## src/rtl/ex_issue_scoreboard_pkg.sv

```systemverilog
// Shared pipeline types and constants for the execute-stage issue scoreboard.
package ex_issue_scoreboard_pkg;
  localparam int NUM_REGS = 32;
  typedef logic [4:0] reg_idx_t;
  localparam reg_idx_t REG_ZERO = 5'd0;
endpackage

```

## src/rtl/ex_issue_scoreboard_pending_bitmap.sv

```systemverilog
// 32-entry pending-destination bitmap: set-wins over clear, x0 hardwired clear,
// synchronous clear-all, three busy read ports (rs1, rs2, rd) plus the raw vector.
module ex_issue_scoreboard_pending_bitmap
  import ex_issue_scoreboard_pkg::*;
(
  input  logic                clk,
  input  logic                reset_n,
  input  logic                clr_all,
  input  logic                set_en,
  input  reg_idx_t            set_idx,
  input  logic                clr_en,
  input  reg_idx_t            clr_idx,
  input  reg_idx_t            rs1_idx,
  input  reg_idx_t            rs2_idx,
  input  reg_idx_t            rd_idx,
  output logic                rs1_busy,
  output logic                rs2_busy,
  output logic                rd_busy,
  output logic [NUM_REGS-1:0] pending_o
);

  logic [NUM_REGS-1:0] pending_q;
  logic [NUM_REGS-1:0] pending_d;

  always_comb begin
    pending_d = pending_q;
    if (clr_en) pending_d[clr_idx] = 1'b0;
    // Set is applied after clear so a same-index retire and issue leaves the bit set.
    if (set_en) pending_d[set_idx] = 1'b1;
    pending_d[REG_ZERO] = 1'b0;
    if (clr_all) pending_d = '0;
  end

  always_ff @(posedge clk or negedge reset_n) begin
    if (!reset_n) pending_q <= '0;
    else          pending_q <= pending_d;
  end

  assign rs1_busy  = pending_q[rs1_idx];
  assign rs2_busy  = pending_q[rs2_idx];
  assign rd_busy   = pending_q[rd_idx];
  assign pending_o = pending_q;

endmodule

```

## src/rtl/ex_issue_scoreboard.sv

```systemverilog
// Decode-to-execute issue controller: RAW/WAW hazard and in-flight limit stalls,
// stall-cycle counter, sticky protocol error. EX_SCOREBOARD_BYPASS_EN enables same-cycle wb bypass.
module ex_issue_scoreboard
  import ex_issue_scoreboard_pkg::*;
#(
  parameter int MAX_INFLIGHT = 4,
  parameter int STALL_CNT_W  = 32
) (
  input  logic                              clk,
  input  logic                              reset_n,
  input  logic                              flush,
  input  logic                              issue_valid,
  input  logic [4:0]                        issue_rd,
  input  logic [4:0]                        issue_rs1,
  input  logic [4:0]                        issue_rs2,
  input  logic                              issue_use_rs1,
  input  logic                              issue_use_rs2,
  output logic                              issue_ready,
  input  logic                              wb_valid,
  input  logic [4:0]                        wb_rd,
  output logic [$clog2(MAX_INFLIGHT+1)-1:0] inflight_cnt,
  output logic [STALL_CNT_W-1:0]            stall_cycles,
  output logic                              sb_error
);

  localparam int CNT_W = $clog2(MAX_INFLIGHT+1);
  localparam logic [CNT_W-1:0] MAX_CNT = CNT_W'(MAX_INFLIGHT);

  logic [CNT_W-1:0]       inflight_cnt_q, inflight_cnt_d;
  logic [STALL_CNT_W-1:0] stall_cycles_q, stall_cycles_d;
  logic                   sb_error_q, sb_error_d;

  logic                rs1_busy_raw, rs2_busy_raw, rd_busy_raw;
  logic                rs1_byp, rs2_byp, rd_byp;
  logic                rs1_busy, rs2_busy, rd_busy;
  logic [NUM_REGS-1:0] pending;
  logic                full, hazard, fire, wb_eff;

  ex_issue_scoreboard_pending_bitmap u_pending (
    .clk       (clk),
    .reset_n   (reset_n),
    .clr_all   (flush),
    .set_en    (fire),
    .set_idx   (issue_rd),
    .clr_en    (wb_eff),
    .clr_idx   (wb_rd),
    .rs1_idx   (issue_rs1),
    .rs2_idx   (issue_rs2),
    .rd_idx    (issue_rd),
    .rs1_busy  (rs1_busy_raw),
    .rs2_busy  (rs2_busy_raw),
    .rd_busy   (rd_busy_raw),
    .pending_o (pending)
  );

`ifdef EX_SCOREBOARD_BYPASS_EN
  // A retiring writeback hides its register from the busy checks; execute forwards the value.
  assign rs1_byp = wb_valid && (wb_rd != REG_ZERO) && (wb_rd == issue_rs1);
  assign rs2_byp = wb_valid && (wb_rd != REG_ZERO) && (wb_rd == issue_rs2);
  assign rd_byp  = wb_valid && (wb_rd != REG_ZERO) && (wb_rd == issue_rd);
`else
  assign rs1_byp = 1'b0;
  assign rs2_byp = 1'b0;
  assign rd_byp  = 1'b0;
`endif

  assign rs1_busy = rs1_busy_raw & ~rs1_byp;
  assign rs2_busy = rs2_busy_raw & ~rs2_byp;
  assign rd_busy  = rd_busy_raw & ~rd_byp;

  // Full uses the registered count only, so a same-cycle writeback never unblocks it.
  assign full   = (inflight_cnt_q == MAX_CNT);
  assign hazard = (issue_use_rs1 & rs1_busy) | (issue_use_rs2 & rs2_busy) | rd_busy | full;

  // Handshake: an op transfers on fire = issue_valid & issue_ready; a stalled
  // issue_valid stays asserted with stable operands until it fires.
  assign issue_ready = ~hazard & ~flush;
  assign fire        = issue_valid & issue_ready;
  assign wb_eff      = wb_valid & ~flush;

  always_comb begin
    inflight_cnt_d = inflight_cnt_q;
    stall_cycles_d = stall_cycles_q;
    sb_error_d     = sb_error_q;

    // Cycles held off by flush are not counted as hazard stalls.
    if (issue_valid && !issue_ready && !flush && (stall_cycles_q != '1))
      stall_cycles_d = stall_cycles_q + STALL_CNT_W'(1);

    if (flush) begin
      inflight_cnt_d = '0;
    end else begin
      if (wb_valid) begin
        if (inflight_cnt_q == '0) sb_error_d = 1'b1;
        if ((wb_rd != REG_ZERO) && !pending[wb_rd]) sb_error_d = 1'b1;
      end
      unique case ({fire, wb_valid})
        2'b10:   inflight_cnt_d = inflight_cnt_q + CNT_W'(1);
        2'b01:   if (inflight_cnt_q != '0) inflight_cnt_d = inflight_cnt_q - CNT_W'(1);
        default: inflight_cnt_d = inflight_cnt_q;
      endcase
    end
  end

  always_ff @(posedge clk or negedge reset_n) begin
    if (!reset_n) begin
      inflight_cnt_q <= '0;
      stall_cycles_q <= '0;
      sb_error_q     <= 1'b0;
    end else begin
      inflight_cnt_q <= inflight_cnt_d;
      stall_cycles_q <= stall_cycles_d;
      sb_error_q     <= sb_error_d;
    end
  end

  assign inflight_cnt = inflight_cnt_q;
  assign stall_cycles = stall_cycles_q;
  assign sb_error     = sb_error_q;

endmodule

```

## config.mk

```make
export PLATFORM = asap7
export DESIGN_NAME = ex_issue_scoreboard
export DESIGN_NICKNAME = d
export VERILOG_FILES = /design/src/rtl/ex_issue_scoreboard_pkg.sv /design/src/rtl/ex_issue_scoreboard_pending_bitmap.sv /design/src/rtl/ex_issue_scoreboard.sv
export SDC_FILE = /design/constraint.sdc
export NUM_CORES = 1
export LEC_CHECK = 0
export ABC_AREA = 0
export BUFFER_PORTS_ARGS = -buffer_cell BUFx4_ASAP7_75t_R
export CORE_MARGIN = 1
export CORE_UTILIZATION = 47
export CORNER = BC
export DETAILED_ROUTE_END_ITERATION = 8
export GPL_TIMING_DRIVEN = 0
export HOLD_SLACK_MARGIN = 10.0
export PLACE_DENSITY = 0.66
export SLEW_MARGIN = 20
export SYNTH_ARGS = -nofsm -noshare
export SYNTH_HDL_FRONTEND = slang
export SYNTH_HIERARCHICAL = 1
export SYNTH_MINIMUM_KEEP_SIZE = 0
export SYNTH_SLANG_ARGS = --single-unit
```

## constraint.sdc

```tcl
# times in ps, capacitances in fF
create_clock -name clk -period 800 [get_ports clk]
set_input_delay 120 -clock clk [delete_from_list [all_inputs] [get_ports clk]]
set_output_delay 120 -clock clk [all_outputs]
set_load 5 [all_outputs]
```

==> results.json <==
{
  "status": "complete, no violations",
  "worstSetupPathType": "in -> out",
  "antenna_left": 0,
  "clock_sink_count": 67,
  "routabilityCongestion": 0.598,
  "drc": 0,
  "syn_area_um2": 76.7,
  "ff2ff_setup_slack_ps": 433,
  "hold_class": "reg -> reg",
  "grt_max_degree": 68,
  "routed_wl_mm": 1.90,
  "crit_chain": "BUFx4 -> BUFx6f -> BUFx4f -> AO21x1 -> AO222x2 -> OR4x1 -> AND4x1 -> AO211x2 -> AO221x2 -> INVx4 -> BUFx4",
  "routedWlPerCell_um": 2.20,
  "clock_latency_ps": 48,
  "drtIter0Drc": 191,
  "hold_path_depth": 1,
  "dp.final_hpwl_mm": 1.45,
  "die-area_um2": 218,
  "nNetsFinal": 791,
  "min_to": "stall_cycles[31]",
  "htreeDepth": 3,
  "cp_slowest_cell": "AO221x2",
  "dp.cells": 847,
  "p_leak_nw": 51.1,
  "grt_use_total_pct": 10.7,
  "clockBufferDepth": 2,
  "die_w_um": 14.8,
  "slew_headroom_pct": 54.7,
  "ir_worst_vdd_uv": 1280,
  "grt_setup_unrepaired": "false",
  "fill_cells": 924,
  "finalNonFillerCells": 862,
  "ioPinCount": 64,
  "areaGrowthSynthToFinish_pct": 17.2,
  "cts-root-buf": "BUFx4",
  "stdcell_area_um2": 90.0,
  "reg2reg_from": "u_pending/pending_o[28]",
  "grt_pass1_wl_mm": 2.91,
  "path_max_fanout": 10,
  "placed_area_um2": 88.4,
  "arrival_ps": 353,
  "reg2reg_depth": 13,
  "setup_viol": 0,
  "fin_crit_sh_pct": 59.1,
  "synthCells": 629,
  "required_ps": 680,
  "viasPerCell": 7.38,
  "cts_buffers": 9,
  "fp.dieH_um": 14.8,
  "fin_setup_tns_ps": 0,
  "cpMostUsedCell": "BUFx4",
  "tightestPinTransition_ps": 145,
  "vias": 6362,
  "critPathLaunchType": "primary input",
  "initial_core_util_pct": 47.5,
  "cts_hold_buf": 0,
  "rows": 47,
  "r2r-end": "u_pending/pending_o[2]",
  "post-route-util_pct": 55.6,
  "cts_tree": "built",
  "cts_resized": 0,
  "grt_pass1_vias": 5785,
  "fin_crit_ps": 473,
  "slew_violations": 0,
  "gr-total-overflow": 0,
  "clk_pin_slew_worst_paths_ps": 17,
  "hold_viol": 0,
  "drive_above_1_share_pct": 29.4,
  "skew_ps": 3.83,
  "power.density_mw_per_mm2": 3460,
  "post-cts-setup-buffers": 0,
  "endpoint_kind": "output pin",
  "core_area_um2": 162,
  "ys.warnings.count": 33,
  "critPathMaxStageDelay_ps": 32,
  "max_freq_mhz": 2120,
  "drv_cap": 0,
  "port_buffers": 60,
  "hp-start": "stall_cycles[30]",
  "drt_pass1_iterations": 4,
  "diodes": 0,
  "avgSynthCellArea_um2": 0.122
}
==> where the power goes <==
part | leakage [nW] | switching [mW] | internal (mW)
registers | 7.21 | 0.0115 | 0.0975
logic | 42.7 | 0.0628 | 0.0531
clock network | 1.18 | 0.0499 | 0.0366
==> how the worst max path moves through the flow <==
stage	slack, ps	from	to	depth (start not counted)
2_1_floorplan	379	issue_rs2[1]	issue_ready	9
3_3_place_gp	331	issue_rd[1]	issue_ready	11
3_5_place_dp	330	issue_rd[1]	issue_ready	11
4_1_cts	330	issue_rd[1]	issue_ready	11
5_1_grt	324	issue_rd[1]	issue_ready	11
6_report	327	issue_rd[1]	issue_ready	11
==> stage by stage <==
step	total power, mW	worst slack [ps]	hold WS [ps]
2_1_floorplan	0.192	379	38.2
3_3_place_gp	0.226	331	40.1
3_5_place_dp	0.227	330	42.2
4_1_cts	0.312	330	40.3
5_1_grt	0.321	324	41.3
6_report	0.311	327	38.9
==> cells in the final DEF (no fill, tap or decap), types with 15 or more instances in the layout <==
master / n
TIEHIx1: 67
XNOR2x2: 15
BUFx4: 69
OR3x1: 30
NAND2x1: 39
OA21x2: 37
DFFASRHQNx1: 67
OR4x1: 38
AND2x2: 18
INVx1: 115
AND3x1: 23
AO21x1: 61
OA211x2: 36
NOR2x1: 54
==> critical path: cells and delay by family <==
| kind | cells | cell delay, ps |
|---|---|---|
| AO/OA/AOI/OAI | 4 | 95 |
| buffers and inverters | 5 | 91 |
| AND/OR/NAND/NOR | 2 | 41 |
==> layer usage <==
| metal | part of all wire (%) | routed length (um) | vias to the layer above | track usage [%] |
|---|---|---|---|---|
| M7 | 0 | 0 | - | 0 |
| M6 | 0 | 0 | 0 | 0 |
| M5 | 2.8 | 53 | 0 | 2.96 |
| M4 | 11 | 209 | 55 | 2.81 |
| M3 | 47 | 890 | 492 | 20.6 |
| M2 | 39 | 746 | 3477 | 26.0 |
| M1 | - | - | 2338 | - |
==> flip-flops by register name (all words and copies together) (netlist names) <==
| signal | flops |
|---|---|
| sb_error | 1 |
| stall_cycles | 32 |
| inflight_cnt | 3 |
| u_pending/pending_o | 31 |
==> cell type report <==
type	instances	area, um^2	area share (%)
clock inverters	5	0.452	0.502
multi-input cells	418	43.4	48.3
inverters	117	5.19	5.77
flip-flops and latches	67	25.4	28.2
clock buffers	10	1.09	1.22
well taps	94	2.74	3.05
repair buffers	60	6.12	6.81
tie cells	67	2.93	3.26
plain buffers	24	2.58	2.87
Note: power is estimated with default switching activity, not from simulation.
